$ cat src/rtl/risc_run_monitor_if.sv
// Bus between risc_run_monitor and its driver: run control, observed/expected channels, results.
// first_bad/bad_val exist only when RUN_MON_MISMATCH_EN is defined.
interface risc_run_monitor_if #(
    parameter int NCH = 2,
    parameter int W   = 32,
    parameter int CW  = 16
);
    logic             rerun;
    logic [NCH*W-1:0] obs;
    logic [NCH*W-1:0] exp;
    logic [NCH-1:0]   mask;
    logic             dut_rst;
    logic             busy;
    logic             done;
    logic             pass;
    logic             timeout;
    logic [NCH-1:0]   match;
    logic [CW-1:0]    cycles;

`ifdef RUN_MON_MISMATCH_EN
    localparam int FBW = (NCH > 1) ? $clog2(NCH) : 1;
    logic [FBW-1:0]   first_bad;
    logic [W-1:0]     bad_val;

    modport master (
        output rerun, obs, exp, mask,
        input  dut_rst, busy, done, pass, timeout, match, cycles, first_bad, bad_val
    );
    modport slave (
        input  rerun, obs, exp, mask,
        output dut_rst, busy, done, pass, timeout, match, cycles, first_bad, bad_val
    );
`else
    modport master (
        output rerun, obs, exp, mask,
        input  dut_rst, busy, done, pass, timeout, match, cycles
    );
    modport slave (
        input  rerun, obs, exp, mask,
        output dut_rst, busy, done, pass, timeout, match, cycles
    );
`endif
endinterface

$ cat src/rtl/risc_run_monitor.sv
// Run controller/result checker for miniRISC: holds core reset, runs until outputs settle, checks them.
// Optional lowest-failing-channel report enabled by defining RUN_MON_MISMATCH_EN.
module risc_run_monitor #(
    parameter int NCH           = 2,
    parameter int W             = 32,
    parameter int RST_CYCLES    = 1,
    parameter int STABLE_CYCLES = 8,
    parameter int MAX_CYCLES    = 50,
    parameter int CW            = 16
) (
    input  logic              clk,
    input  logic              rst,
    risc_run_monitor_if.slave bus
);
    localparam int HW = $clog2(RST_CYCLES + 1);
    localparam int SW = $clog2(STABLE_CYCLES + 1);
    localparam logic [HW-1:0] HOLD_LAST   = HW'(RST_CYCLES - 1);
    localparam logic [SW-1:0] STABLE_LAST = SW'(STABLE_CYCLES - 1);
    localparam logic [CW-1:0] CYC_LAST    = CW'(MAX_CYCLES - 1);

    typedef enum logic [1:0] {RESET_HOLD, RUN, CHECK, DONE} state_e;

    state_e           state_q;
    logic             dut_rst_q, busy_q, done_q, pass_q, timeout_q;
    logic [NCH-1:0]   match_q;
    logic [CW-1:0]    cycles_q;
    logic [HW-1:0]    hold_q;
    logic [SW-1:0]    stable_q;
    logic [NCH*W-1:0] obs_q;

    logic             obs_eq, stable_hit, budget_hit, pass_d;
    logic [SW-1:0]    stable_d;
    logic [CW-1:0]    cycles_d;
    logic [NCH-1:0]   match_d;

`ifdef RUN_MON_MISMATCH_EN
    localparam int FBW = (NCH > 1) ? $clog2(NCH) : 1;
    logic [FBW-1:0]   first_bad_q, first_bad_d;
    logic [W-1:0]     bad_val_q, bad_val_d;
`endif

    // NOTE: every variable gets a default at the top of always_comb so no path can infer a latch.
    always_comb begin
        obs_eq     = (bus.obs == obs_q);
        stable_d   = obs_eq ? stable_q + SW'(1) : '0;
        stable_hit = obs_eq && (stable_q == STABLE_LAST);
        budget_hit = (cycles_q == CYC_LAST);
        cycles_d   = (cycles_q == '1) ? cycles_q : cycles_q + CW'(1);
        match_d    = '0;
        for (int i = 0; i < NCH; i++) begin
            match_d[i] = ~bus.mask[i] | (bus.obs[i*W +: W] == bus.exp[i*W +: W]);
        end
        pass_d = &match_d;
`ifdef RUN_MON_MISMATCH_EN
        first_bad_d = '0;
        bad_val_d   = '0;
        // Scan downward so the lowest failing channel is the one left standing.
        for (int i = NCH - 1; i >= 0; i--) begin
            if (!match_d[i]) begin
                first_bad_d = FBW'(i);
                bad_val_d   = bus.obs[i*W +: W];
            end
        end
`endif
    end

    // NOTE: obs_q is a pure delay line compared only while running, so it carries no reset.
    always_ff @(posedge clk) begin
        obs_q <= bus.obs;
    end

    // NOTE: sequential state uses non-blocking assignments so all registers update from pre-edge values.
    always_ff @(posedge clk) begin
        if (rst) begin
            state_q     <= RESET_HOLD;
            dut_rst_q   <= 1'b1;
            busy_q      <= 1'b1;
            done_q      <= 1'b0;
            pass_q      <= 1'b0;
            timeout_q   <= 1'b0;
            match_q     <= '0;
            cycles_q    <= '0;
            hold_q      <= '0;
            stable_q    <= '0;
`ifdef RUN_MON_MISMATCH_EN
            first_bad_q <= '0;
            bad_val_q   <= '0;
`endif
        end else begin
            case (state_q)
                RESET_HOLD: begin
                    if (hold_q == HOLD_LAST) begin
                        state_q   <= RUN;
                        dut_rst_q <= 1'b0;
                        hold_q    <= '0;
                    end else begin
                        hold_q <= hold_q + HW'(1);
                    end
                end
                RUN: begin
                    cycles_q <= cycles_d;
                    // Settling takes priority over budget exhaustion on the same edge.
                    if (stable_hit) begin
                        state_q  <= CHECK;
                        stable_q <= '0;
                    end else if (budget_hit) begin
                        state_q   <= DONE;
                        stable_q  <= '0;
                        done_q    <= 1'b1;
                        busy_q    <= 1'b0;
                        timeout_q <= 1'b1;
                    end else begin
                        stable_q <= stable_d;
                    end
                end
                CHECK: begin
                    state_q     <= DONE;
                    done_q      <= 1'b1;
                    busy_q      <= 1'b0;
                    pass_q      <= pass_d;
                    match_q     <= match_d;
`ifdef RUN_MON_MISMATCH_EN
                    first_bad_q <= first_bad_d;
                    bad_val_q   <= bad_val_d;
`endif
                end
                DONE: begin
                    if (bus.rerun) begin
                        state_q     <= RESET_HOLD;
                        dut_rst_q   <= 1'b1;
                        busy_q      <= 1'b1;
                        done_q      <= 1'b0;
                        pass_q      <= 1'b0;
                        timeout_q   <= 1'b0;
                        match_q     <= '0;
                        cycles_q    <= '0;
                        hold_q      <= '0;
                        stable_q    <= '0;
`ifdef RUN_MON_MISMATCH_EN
                        first_bad_q <= '0;
                        bad_val_q   <= '0;
`endif
                    end
                end
                default: state_q <= RESET_HOLD;
            endcase
        end
    end

    assign bus.dut_rst   = dut_rst_q;
    assign bus.busy      = busy_q;
    assign bus.done      = done_q;
    assign bus.pass      = pass_q;
    assign bus.timeout   = timeout_q;
    assign bus.match     = match_q;
    assign bus.cycles    = cycles_q;
`ifdef RUN_MON_MISMATCH_EN
    assign bus.first_bad = first_bad_q;
    assign bus.bad_val   = bad_val_q;
`endif
endmodule

$ cat src/flat_wrapper.sv
// flat-port wrapper written by rule: the top's interface ports become plain ports
module risc_run_monitor_flat 
#(
    parameter int NCH           = 2,
    parameter int W             = 32,
    parameter int RST_CYCLES    = 1,
    parameter int STABLE_CYCLES = 8,
    parameter int MAX_CYCLES    = 50,
    parameter int CW            = 16
)
  (clk, rst, bus_rerun, bus_obs, bus_exp, bus_mask, bus_dut_rst, bus_busy, bus_done, bus_pass, bus_timeout, bus_match, bus_cycles);
  risc_run_monitor_if #(.NCH(NCH), .W(W), .CW(CW)) bus_i ();
  input  logic clk;
  input  logic rst;
  input wire logic [$bits(bus_i.rerun)-1:0] bus_rerun;
  input wire logic [$bits(bus_i.obs)-1:0] bus_obs;
  input wire logic [$bits(bus_i.exp)-1:0] bus_exp;
  input wire logic [$bits(bus_i.mask)-1:0] bus_mask;
  output wire logic [$bits(bus_i.dut_rst)-1:0] bus_dut_rst;
  output wire logic [$bits(bus_i.busy)-1:0] bus_busy;
  output wire logic [$bits(bus_i.done)-1:0] bus_done;
  output wire logic [$bits(bus_i.pass)-1:0] bus_pass;
  output wire logic [$bits(bus_i.timeout)-1:0] bus_timeout;
  output wire logic [$bits(bus_i.match)-1:0] bus_match;
  output wire logic [$bits(bus_i.cycles)-1:0] bus_cycles;
  assign bus_i.rerun = bus_rerun;
  assign bus_i.obs = bus_obs;
  assign bus_i.exp = bus_exp;
  assign bus_i.mask = bus_mask;
  assign bus_dut_rst = bus_i.dut_rst;
  assign bus_busy = bus_i.busy;
  assign bus_done = bus_i.done;
  assign bus_pass = bus_i.pass;
  assign bus_timeout = bus_i.timeout;
  assign bus_match = bus_i.match;
  assign bus_cycles = bus_i.cycles;
  risc_run_monitor #(.NCH(NCH), .W(W), .RST_CYCLES(RST_CYCLES), .STABLE_CYCLES(STABLE_CYCLES), .MAX_CYCLES(MAX_CYCLES), .CW(CW)) u_core (.clk(clk), .rst(rst), .bus(bus_i));
endmodule
$ cat config.mk
export PLATFORM = asap7
export DESIGN_NAME = risc_run_monitor_flat
export DESIGN_NICKNAME = d
export VERILOG_FILES = /design/src/rtl/risc_run_monitor_if.sv /design/src/rtl/risc_run_monitor.sv /design/src/flat_wrapper.sv
export SDC_FILE = /design/constraint.sdc
export NUM_CORES = 1
export LEC_CHECK = 0
export BUFFER_PORTS_ARGS = -buffer_cell BUFx2_ASAP7_75t_R
export CORE_ASPECT_RATIO = 0.5
export CORE_UTILIZATION = 55
export CORNER = TC
export CTS_BUF_LIST = BUFx2_ASAP7_75t_R
export DETAILED_ROUTE_END_ITERATION = 10
export MAX_ROUTING_LAYER = M5
export PLACE_DENSITY_LB_ADDON = 0.05
export SYNTH_ARGS = -nofsm -noshare
export SYNTH_HDL_FRONTEND = slang
export SYNTH_SLANG_ARGS = --single-unit
$ cat constraint.sdc
# times in ps, capacitances in fF
create_clock -name clk -period 466 [get_ports clk]
set_clock_uncertainty 20 [all_clocks]
set_input_delay 23.3 -clock clk [delete_from_list [all_inputs] [get_ports clk]]
set_output_delay 23.3 -clock clk [all_outputs]
set_load 1 [all_outputs]
==> results of run 1 <==
## power by group through the flow
stage	registers [mW]	clock network [mW]	logic (mW)
after CTS	0.240	0.109	0.113
after global routing	0.241	0.117	0.148
after global placement	0.250	0	0.0939
after floorplan	0.249	0	0.0611
final	0.241	0.113	0.146
after detailed placement	0.250	0	0.0943
## path summary, 6_finish.rpt
| kind | from | endpoint | cells after the start |
|---|---|---|---|
| worst min register to register | u_core.bus.done$_SDFFE_PP0P_ | u_core.bus.done$_SDFFE_PP0P_ | 1 |
| worst min-delay path | bus_obs[4] | u_core.obs_q[4]$_DFF_P_ | 3 |
| worst max register to register | u_core.bus.cycles[0]$_SDFFE_PP0P_ | u_core.bus.cycles[13]$_SDFFE_PP0P_ | 7 |
| worst max-delay path | u_core.bus.cycles[0]$_SDFFE_PP0P_ | u_core.bus.cycles[13]$_SDFFE_PP0P_ | 7 |
## critical path, cell delays in order (launching register included)
cell and delay [ps]:
DFFHQNx1_ASAP7_75t_R 76, OR3x2_ASAP7_75t_R 51, OR4x2_ASAP7_75t_R 57, OR3x1_ASAP7_75t_R 42, OA21x2_ASAP7_75t_R 51, NAND2x2_ASAP7_75t_R 44
OR4x2_ASAP7_75t_R 31, AOI21x1_ASAP7_75t_R 9
## per-layer routing
layer  vias up  wire (µm)
M6           0          0
M7           -          0
M5           0        176
M1        2472          -
M3         864       1170
M4         179        385
M2        3591        792
## cells in the mapped netlist
master                number  share of area
NAND2x2_ASAP7_75t_R        1         0.0021
BUFx3_ASAP7_75t_R          1         0.0013
OAI21x1_ASAP7_75t_R        8          0.014
OR4x2_ASAP7_75t_R          2         0.0034
OR5x1_ASAP7_75t_R         20          0.034
INVx1_ASAP7_75t_R         42          0.027
AND3x1_ASAP7_75t_R         1         0.0013
AO22x1_ASAP7_75t_R         1         0.0019
AND2x2_ASAP7_75t_R         4         0.0051
XNOR2x2_ASAP7_75t_R       64           0.15
OA21x2_ASAP7_75t_R         6         0.0089
AOI21x1_ASAP7_75t_R       17          0.029
OR2x2_ASAP7_75t_R          5         0.0064
AND5x1_ASAP7_75t_R         2         0.0034
NOR2x1_ASAP7_75t_R         6         0.0077
OR2x4_ASAP7_75t_R          2         0.0034
XOR2x2_ASAP7_75t_R        57           0.13
AOI211x1_ASAP7_75t_R       1         0.0026
OA211x2_ASAP7_75t_R        5         0.0085
BUFx6f_ASAP7_75t_R         2         0.0043
AO21x1_ASAP7_75t_R        21          0.027
NAND2x1_ASAP7_75t_R       14          0.018
OR3x1_ASAP7_75t_R         14          0.018
OR4x1_ASAP7_75t_R         35          0.052
DFFHQNx1_ASAP7_75t_R      93           0.40
AND4x1_ASAP7_75t_R         2         0.0030
AO221x1_ASAP7_75t_R        3         0.0064
NOR3x1_ASAP7_75t_R         1         0.0023
BUFx2_ASAP7_75t_R          4         0.0043
OAI22x1_ASAP7_75t_R        5          0.011
OR3x2_ASAP7_75t_R         11          0.016
## sequential cells by signal, indices dropped and copies added, names as in the netlist, 2 cells and up
register / cells
u_core.stable_q: 4
u_core.bus.match: 2
u_core.bus.cycles: 16
u_core.obs_q: 64
u_core.state_q: 2
## cell families (layout without fill, tap and decap cells)
family	after synthesis	count (layout)	share of synthesized area
flip-flops	93	93	0.396
XOR/XNOR	121	121	0.283
AO/OA/AOI/OAI	67	67	0.108
AND/OR/NAND/NOR	120	120	0.176
buffers and inverters	49	510	0.0366
## layout make-up
class | instances | area (µm²) | area share
Multi-Input combinational cell | 308 | 38.9 | 0.375
Timing Repair Buffer | 452 | 33.0 | 0.318
Sequential cell | 93 | 27.1 | 0.262
Inverter | 42 | 1.84 | 0.0177
Tap cell | 56 | 1.63 | 0.0158
Clock buffer | 10 | 0.729 | 0.00703
Clock inverter | 6 | 0.467 | 0.00450
## metrics by stage
stage | std cells | setup slack [ps] | total power [mW] | util | hold slack (ps)
final | 967 | 75.9 | 0.501 | 0.872 | -33.2
after CTS | 805 | 80.6 | 0.462 | 0.773 | -37.0
after floorplan | 450 | 120 | 0.310 | - | -7.31
after detailed placement | 654 | 88.8 | 0.344 | 0.680 | 13.7
after global placement | 654 | 90.9 | 0.344 | 0.680 | 13.1
after global routing | 967 | 69.4 | 0.507 | 0.872 | -37.2
==> impl_metrics.json, run 1 <==
{
  "outcome": "complete, but fails checks",
  "violations_in_the_final_reports": "hold timing",
  "synth.cell_area_um2": 68.5,
  "synth.net_count": 583,
  "fmaxAchievable_mhz": 2560,
  "r2r_slack_ps": 76,
  "route.detailed.wl_per_inst_um": 2.60,
  "first_global_vias": 5460,
  "routed_via_density": 7.35,
  "period_needed_ps": 390,
  "die-height_um": 9.89,
  "core-area_um2": 119,
  "layout.cells.most_common_list": "BUFx2_ASAP7_75t_R (462), DFFHQNx1_ASAP7_75t_R (93), XNOR2x2_ASAP7_75t_R (64)",
  "synthesis.instances": 450,
  "antenna-diode-count": 0,
  "worstSetupStartpointType": "flip-flop",
  "p_leak_nw": 89.1,
  "rsz0062_at_grt": "false",
  "worstPathArrival_ps": 439,
  "final_net_count": 1039,
  "p_int_mw": 0.353,
  "syn_avg_cell_area_um2": 0.152,
  "maxCapViolCount": 0,
  "largest_net_degree_at_the_start_of_global_routing": 22,
  "power_density_nw_per_um2": 4830,
  "yosys_warnings": 1,
  "placed_cell_area_um2": 80.8,
  "wire_length_of_the_first_global_routing_pass_um": 2580,
  "via_count": 7106,
  "timing.max_slew.rel_slack": 0.596,
  "worstSkewPairLatency_ps": 73,
  "top_level_ports": 156,
  "irDropWorstVdd_uv": 2030,
  "first_pass_iters": 4,
  "crit_fanout": 17,
  "sequentialPowerShare": 0.482,
  "die_w_um": 17.8,
  "share_comb_of_total_power": 0.292,
  "htree_levels": 3,
  "synthDistinctLibCells": 31,
  "ys_seq_area_frac": 0.396,
  "cts-buffers-inserted": 9,
  "fin_tns_setup_ps": 0,
  "ctsLongestPathBuffers": 2,
  "final_common_cell": "BUFx2_ASAP7_75t_R",
  "cts.repair.resized": 0,
  "gr-usage-all-layers": 0.148,
  "cp_data_required_time_ps": 514,
  "die_area_um2": 176,
  "detail_route.iter0.violations": 170,
  "place.gp.congestion": 0.674,
  "hpwl_after_dpl_um": 1170,
  "grt.m4_usage": 0.0465,
  "finalCritPeriodShare": 0.837,
  "final-max-slew-violation-count": 0,
  "detail-route-antenna-nets": 0,
  "globalRoute.busiestLayer": "M2",
  "postCtsHoldBufs": 135,
  "cts_setup_buffers": 0,
  "p_sw_mw": 0.148,
  "switching_share": 0.295,
  "grt.overflow.total": 0,
  "min-delay-path-class": "in -> reg",
  "final-hold-violation-count": 28,
  "groute.layer.m3.usage": 0.226,
  "placementRows": 28,
  "critical_path.endpoint_type": "flip-flop",
  "placement.io_buffers": 155,
  "gr-usage-m2": 0.244,
  "whs_ps": -33.2,
  "nFillCells": 315,
  "crit_type": "reg -> reg",
  "cts_tree": "done",
  "initial_utilization": 0.577,
  "detail_route.wirelength_um": 2520,
  "tightest_slew_ps": 129,
  "final_design_area_no_fill_um2": 104,
  "layout-drive-gt1-share": 0.686,
  "root_buffer_cell": "BUFx2_ASAP7_75t_R",
  "power.clock.fraction": 0.226,
  "remaining_drc_errors": 0,
  "setup_viol_count_final": 0,
  "area_growth_syn_to_layout_pct": 51.2,
  "synth_seq_cells": 93,
  "clock_sinks": 93,
  "path_clk_slew_ps": 48
}
No activity file was read; power rests on OpenSTA's default activity.
==> inputs of run 2 (changes only) <==
==> constraint.sdc (replaced) <==
# times in ps, capacitances in fF
create_clock -name clk -period 380 [get_ports clk]
set_clock_uncertainty 20 [all_clocks]
set_input_delay 19 -clock clk [delete_from_list [all_inputs] [get_ports clk]]
set_output_delay 19 -clock clk [all_outputs]
set_load 1 [all_outputs]
==> run 2 against run 1 <==
Net effect:
- the run still ends with hold timing unresolved
- non-clock buffer count increased by 17
- first-iteration DRC count down 11%
- clock power up 27%
- via count up 1.3%
- die area stayed put
- utilization up 1.4 points
- final area grew 1.6%
- maximum frequency grew 4.7%
- total power grew 24%
- critical path depth stayed put
- critical path type unchanged
- highest routed layer unchanged
==> impl_metrics.json, run 2 (synthesis results as in run 1) <==
{
  "path_clk_slew_ps": 54,
  "cts.repair.resized": 0,
  "detail-route-antenna-nets": 0,
  "gr-usage-all-layers": 0.147,
  "placed_cell_area_um2": 81.7,
  "first_pass_iters": 6,
  "setup_viol_count_final": 0,
  "root_buffer_cell": "BUFx2_ASAP7_75t_R",
  "finalCritPeriodShare": 0.980,
  "detail_route.wirelength_um": 2520,
  "htree_levels": 3,
  "crit_fanout": 3,
  "fin_tns_setup_ps": 0,
  "final_design_area_no_fill_um2": 105,
  "worstSetupStartpoint": "u_core.obs_q[45]$_DFF_P_",
  "worstSetupStartpointType": "flip-flop",
  "die_w_um": 17.8,
  "timing.hold.worst.start": "bus_obs[29]",
  "crit_type": "reg -> reg",
  "postCtsHoldBufs": 139,
  "outcome": "complete, but fails checks",
  "p_leak_nw": 91.3,
  "core-area_um2": 119,
  "routed_via_density": 7.32,
  "slowest_delay_ps": 63,
  "violations_in_the_final_reports": "hold timing",
  "maxCapViolCount": 0,
  "nFillCells": 311,
  "timing.max_slew.rel_slack": 0.702,
  "clock_sinks": 93,
  "whs_ps": -41.8,
  "r2r.worst_path.cells": 7,
  "placement.io_buffers": 155,
  "cts_setup_buffers": 0,
  "detail_route.iter0.violations": 152,
  "final-hold-violation-count": 10,
  "timing.critical_path.mode_cell": "OR4x1_ASAP7_75t_R",
  "via_count": 7198,
  "critical_path.endpoint_type": "flip-flop",
  "final-max-slew-violation-count": 0,
  "cts-buffers-inserted": 9,
  "largest_net_degree_at_the_start_of_global_routing": 21,
  "final_cells": 984,
  "final_common_cell": "BUFx2_ASAP7_75t_R",
  "layout-drive-gt1-share": 0.692,
  "tightest_slew_ps": 95.3,
  "route.detailed.wl_per_inst_um": 2.56,
  "hpwl_after_dpl_um": 1190,
  "die_area_um2": 176,
  "area_growth_syn_to_layout_pct": 53.6,
  "placementRows": 28,
  "top_level_ports": 156,
  "placed_cells": 664,
  "hold_depth": 3,
  "grt.overflow.total": 0,
  "min_to": "u_core.obs_q[29]$_DFF_P_",
  "fmaxAchievable_mhz": 2680,
  "final_net_count": 1056,
  "worstPathArrival_ps": 414,
  "ctsLongestPathBuffers": 2,
  "register_containing_the_most_flip_flops_in_the_final_layout": "u_core.obs_q",
  "initial_utilization": 0.577,
  "power_density_nw_per_um2": 5910,
  "number_of_flip_flops_under_the_largest_register_name": 64,
  "min-delay-path-class": "in -> reg",
  "die-height_um": 9.89,
  "final_util": 0.886,
  "place.gp.congestion": 0.681,
  "rsz0062_at_grt": "false",
  "critical_path.reg2reg.endpoint": "u_core.stable_q[2]$_SDFFE_PP0P_",
  "crit_path_top_delay_cell": "DFFHQNx1_ASAP7_75t_R",
  "remaining_drc_errors": 0,
  "crit_path_cell_trace": "XNOR2x2 -> OR4x1 -> OR5x1 -> OR4x1 -> OR4x1 -> NOR2x1 -> OA211x2",
  "antenna-diode-count": 0,
  "r2r_start": "u_core.obs_q[45]$_DFF_P_",
  "first_global_vias": 5559,
  "layout.cells.most_common_list": "BUFx2_ASAP7_75t_R (468), DFFHQNx1_ASAP7_75t_R (93), XNOR2x2_ASAP7_75t_R (64)",
  "r2r_slack_ps": 7,
  "cts_tree": "done",
  "irDropWorstVdd_uv": 2690,
  "period_needed_ps": 373,
  "wire_length_of_the_first_global_routing_pass_um": 2570,
  "worstSkewPairLatency_ps": 77,
  "cp_data_required_time_ps": 421
}
-- run 2: cell count changes in the layout (fill, tap and decap cells not counted), sizes merged --
cell / before / now
BUF: 462 / 478
CKINVDC: 0 / 1
-- run 2: stage by stage --
stage | setup WS, ps | power [mW] | hold WS [ps]
2_1_floorplan | 34.2 | 0.381 | -11.6
3_3_place_gp | 38.9 | 0.423 | 8.91
3_5_place_dp | 36.5 | 0.424 | 8.95
4_1_cts | 28.0 | 0.574 | -41.6
5_1_grt | 8.79 | 0.630 | -45.9
6_report | 7.46 | 0.622 | -41.8
-- run 2: worst max path at each step --
| stage | cells after the start | to | slack [ps] |
|---|---|---|---|
| after detailed placement | 7 | u_core.stable_q[2]$_SDFFE_PP0P_ | 37 |
| after CTS | 7 | u_core.stable_q[1]$_SDFFE_PP0P_ | 28 |
| final | 7 | u_core.stable_q[2]$_SDFFE_PP0P_ | 7 |
| after floorplan | 7 | u_core.bus.cycles[9]$_SDFFE_PP0P_ | 34 |
| after global placement | 7 | u_core.stable_q[0]$_SDFFE_PP0P_ | 39 |
| after global routing | 7 | u_core.stable_q[2]$_SDFFE_PP0P_ | 9 |
-- run 2: critical path: cells and delay by family (launching register included) --
kind,cells,cell delay (ps)
DFF,1,63
and+or+nand+nor,5,205
xor gates and xnor gates,1,37
AOI/OAI and AO/OA,1,30
-- run 2: per-layer routing --
metal | wire, µm | global-route usage | vias to the layer above
M1 | - | - | 2506
M5 | 144 | 0.0397 | 0
M2 | 794 | 0.243 | 3701
M7 | 0 | - | -
M3 | 1190 | 0.226 | 822
M4 | 385 | 0.0419 | 169
M6 | 0 | - | 0
-- run 2: where the power goes --
group | switching [mW] | internal (mW) | total [mW]
Sequential | 0.00619 | 0.289 | 0.295
Clock | 0.111 | 0.0333 | 0.144
Combinational | 0.0703 | 0.112 | 0.183
Total | 0.188 | 0.434 | 0.622
-- run 2: final cells by class --
| type | instances | area (µm²) | share of cell area |
|---|---|---|---|
| multi-input combinational | 308 | 38.9 | 0.370 |
| timing repair buffer | 469 | 34.3 | 0.326 |
| sequential | 93 | 27.1 | 0.258 |
| inverter | 42 | 1.84 | 0.0174 |
| tap | 56 | 1.63 | 0.0155 |
| clock inverter | 7 | 0.802 | 0.00762 |
| clock buffer | 9 | 0.656 | 0.00623 |
==> inputs of run 3 (changes only) <==
--- a/config.mk
+++ b/config.mk
@@ -5,12 +5,14 @@
 export SDC_FILE = /design/constraint.sdc
 export NUM_CORES = 1
 export LEC_CHECK = 0
-export BUFFER_PORTS_ARGS = -buffer_cell BUFx2_ASAP7_75t_R
+export ABC_AREA = 1
+export BUFFER_PORTS_ARGS = -buffer_cell BUFx4_ASAP7_75t_R
 export CORE_ASPECT_RATIO = 0.5
-export CORE_UTILIZATION = 55
+export CORE_UTILIZATION = 56
 export CORNER = TC
 export CTS_BUF_LIST = BUFx2_ASAP7_75t_R
 export DETAILED_ROUTE_END_ITERATION = 10
+export HOLD_SLACK_MARGIN = 15.0
 export MAX_ROUTING_LAYER = M5
 export PLACE_DENSITY_LB_ADDON = 0.05
 export SYNTH_ARGS = -nofsm -noshare
==> run 3 against run 2 <==
Net effect:
- the run still ends with hold timing unresolved
- maximum frequency increased by 7.2%
- synthesized cell count increased by 35%
- utilization increased by 1.0 points
- count of clock-buffer cells in the layout unchanged
- worst hold slack improved by 6.8 ps
- worst setup slack improved by 25 ps
==> impl_metrics.json, run 3 <==
{
  "switching_share": 0.327,
  "synthDistinctLibCells": 25,
  "setup_viol_count_final": 0,
  "final_net_count": 1278,
  "largest_net_degree_at_the_start_of_global_routing": 24,
  "worstPathArrival_ps": 385,
  "synth_most_common_cell": "NAND2x1_ASAP7_75t_R",
  "first_global_vias": 6535,
  "area_growth_syn_to_layout_pct": 55.5,
  "r2r.worst_path.cells": 11,
  "globalRoute.busiestLayer": "M3",
  "die_w_um": 19.2,
  "route.detailed.wl_per_inst_um": 2.40,
  "detail_route.wirelength_um": 2910,
  "placementRows": 31,
  "syn_avg_cell_area_um2": 0.136,
  "hold_depth": 3,
  "wire_length_of_the_first_global_routing_pass_um": 3020,
  "synth.cell_area_um2": 82.6,
  "p_int_mw": 0.476,
  "place.gp.congestion": 0.576,
  "yosysTopAreaCellShare": 0.328,
  "top_level_ports": 156,
  "sequentialPowerShare": 0.423,
  "post-synth-top-area-cell": "DFFHQNx1_ASAP7_75t_R",
  "gr-usage-all-layers": 0.151,
  "p_leak_nw": 112,
  "path_clk_slew_ps": 51,
  "cts-buffers-inserted": 9,
  "yosys-top-cells-area": "DFFHQNx1_ASAP7_75t_R (33%), XOR2x2_ASAP7_75t_R (22%), NAND2x1_ASAP7_75t_R (15%)",
  "cp_data_required_time_ps": 417,
  "grt.overflow.total": 0,
  "worstSetupStartpoint": "u_core.bus.cycles[1]$_SDFFE_PP0P_",
  "via_count": 8083,
  "initial_utilization": 0.576,
  "synth.net_count": 742,
  "detail-route-antenna-nets": 0,
  "violations_in_the_final_reports": "hold timing",
  "layout-drive-gt1-share": 0.612,
  "remaining_drc_errors": 0,
  "synthesis.instances": 609,
  "synth_seq_cells": 93,
  "placement.io_buffers": 155,
  "ys_seq_area_frac": 0.328,
  "detail_route.iter0.violations": 139,
  "final_common_cell": "BUFx2_ASAP7_75t_R",
  "cts.repair.resized": 0,
  "routed_via_density": 6.67,
  "crit_type": "reg -> reg",
  "antenna-diode-count": 0,
  "period_needed_ps": 348,
  "synth_top_flop_cell": "DFFHQNx1_ASAP7_75t_R",
  "synth_cell_count_leaders": "NAND2x1_ASAP7_75t_R (142), XOR2x2_ASAP7_75t_R (115), DFFHQNx1_ASAP7_75t_R (93), NOR2x1_ASAP7_75t_R (80), INVx1_ASAP7_75t_R (40)",
  "number_of_flip_flops_under_the_largest_register_name": 64,
  "p_sw_mw": 0.231,
  "rsz0062_at_grt": "false",
  "first_pass_iters": 4,
  "core-area_um2": 143,
  "register_containing_the_most_flip_flops_in_the_final_layout": "u_core.obs_q",
  "die_area_um2": 203,
  "ctsLongestPathBuffers": 2,
  "yosys_warnings": 1,
  "power.clock.fraction": 0.209,
  "share_comb_of_total_power": 0.367,
  "hpwl_after_dpl_um": 1260,
  "timing.hold.worst.start": "bus_obs[47]",
  "cts_tree": "done",
  "htree_levels": 3,
  "maxCapViolCount": 0,
  "finalCritPeriodShare": 0.915,
  "whs_ps": -35.1,
  "min-delay-path-class": "in -> reg",
  "power_density_nw_per_um2": 5500,
  "fin_tns_setup_ps": 0,
  "timing.max_slew.rel_slack": 0.511,
  "die-height_um": 10.6,
  "gr-usage-m2": 0.235,
  "clock_sinks": 93,
  "final-max-slew-violation-count": 0,
  "dp_slack_ps": 40.3,
  "critical_path.endpoint_type": "flip-flop",
  "final-hold-violation-count": 7,
  "fmaxAchievable_mhz": 2880,
  "layout.cells.most_common_list": "BUFx2_ASAP7_75t_R (381), BUFx4_ASAP7_75t_R (155), NAND2x1_ASAP7_75t_R (142)",
  "worstSetupStartpointType": "flip-flop",
  "r2r_start": "u_core.bus.cycles[1]$_SDFFE_PP0P_",
  "groute.layer.m3.usage": 0.251,
  "irDropWorstVdd_uv": 2220,
  "root_buffer_cell": "BUFx2_ASAP7_75t_R",
  "asyncSetResetFlopFracSynth": 0,
  "tightest_slew_ps": 156,
  "crit_fanout": 10,
  "outcome": "complete, but fails checks",
  "grt.m4_usage": 0.0388,
  "worstSkewPairLatency_ps": 76,
  "finalWorstSetupSlack_ps": 32.3
}
-- run 3: changes by cell type after synthesis, sizes merged, moves of 24 or more --
cell | before | now
NOR2 | 6 | 84
OR3 | 25 | 1
XOR2 | 57 | 115
NAND2 | 15 | 144
XNOR2 | 64 | 12
OR4 | 37 | 13
-- run 3: power by group through the flow --
stage          Combinational (mW)  Sequential (mW)  Clock [mW]
2_1_floorplan               0.119            0.310           0
5_1_grt                     0.264            0.300       0.152
3_5_place_dp                0.178            0.310           0
6_report                    0.260            0.299       0.148
4_1_cts                     0.207            0.298       0.142
3_3_place_gp                0.177            0.310           0
-- run 3: final cells by class --
type / count / area [µm²]
flip-flops and latches: 93 / 27.1
clock buffers: 9 / 0.656
clock inverters: 7 / 0.627
multi-input cells: 468 / 53.0
fillers: 356 / 14.9
repair buffers: 531 / 43.3
inverters: 42 / 1.91
well taps: 62 / 1.81
-- run 3: kinds of logic after synthesis --
kind of cell           count (synthesis)  share of synthesized area
XOR/XNOR                             127                      0.247
flip-flops                            93                      0.328
buffers and inverters                 48                     0.0302
AO/OA/AOI/OAI                         57                     0.0772
AND/OR/NAND/NOR                      284                      0.317
-- run 3: stage by stage --
step / total power, mW / instances / instance area, µm² / utilization
4_1_cts: 0.648 / 1009 / 114 / 0.793
5_1_grt: 0.716 / 1212 / 128 / 0.896
3_5_place_dp: 0.489 / 824 / 100 / 0.698
6_report: 0.706 / 1212 / 128 / 0.896
2_1_floorplan: 0.429 / 609 / 82.6 / -
3_3_place_gp: 0.487 / 824 / 100 / 0.698
-- run 3: worst max-delay path: stages, from the launching register on --
cell and delay, ps:
DFFHQNx1_ASAP7_75t_R 76, NOR2x2_ASAP7_75t_R 19, NAND2x2_ASAP7_75t_R 15, NOR2x2_ASAP7_75t_R 17, AND4x2_ASAP7_75t_R 48, NAND2x2_ASAP7_75t_R 18
NOR2x2_ASAP7_75t_R 15, NAND2x1_ASAP7_75t_R 12, OAI21x1_ASAP7_75t_R 32, BUFx6f_ASAP7_75t_R 34, NAND2x1_ASAP7_75t_R 12, AOI21x1_ASAP7_75t_R 12
-- run 3: path summary, 6_finish.rpt --
| check | slack, ps | to |
|---|---|---|
| max | 32 | u_core.bus.cycles[13]$_SDFFE_PP0P_ |
| min | -35 | u_core.obs_q[47]$_DFF_P_ |
| max reg2reg | 32 | u_core.bus.cycles[13]$_SDFFE_PP0P_ |
| min reg2reg | 34 | u_core.bus.done$_SDFFE_PP0P_ |
-- run 3: per-layer routing --
| layer | up-vias | routed length, µm |
|---|---|---|
| M7 | - | 0 |
| M6 | 0 | 0 |
| M5 | 0 | 128 |
| M4 | 131 | 395 |
| M3 | 766 | 1430 |
| M2 | 4213 | 950 |
| M1 | 2973 | - |
-- run 3: repair_timing --
action | CTS | global route
endpoints found under the setup margin | 0 | 0
setup buffers | 0 | 0
hold endpoints to repair | 93 | 60
hold buffers | 169 | 203
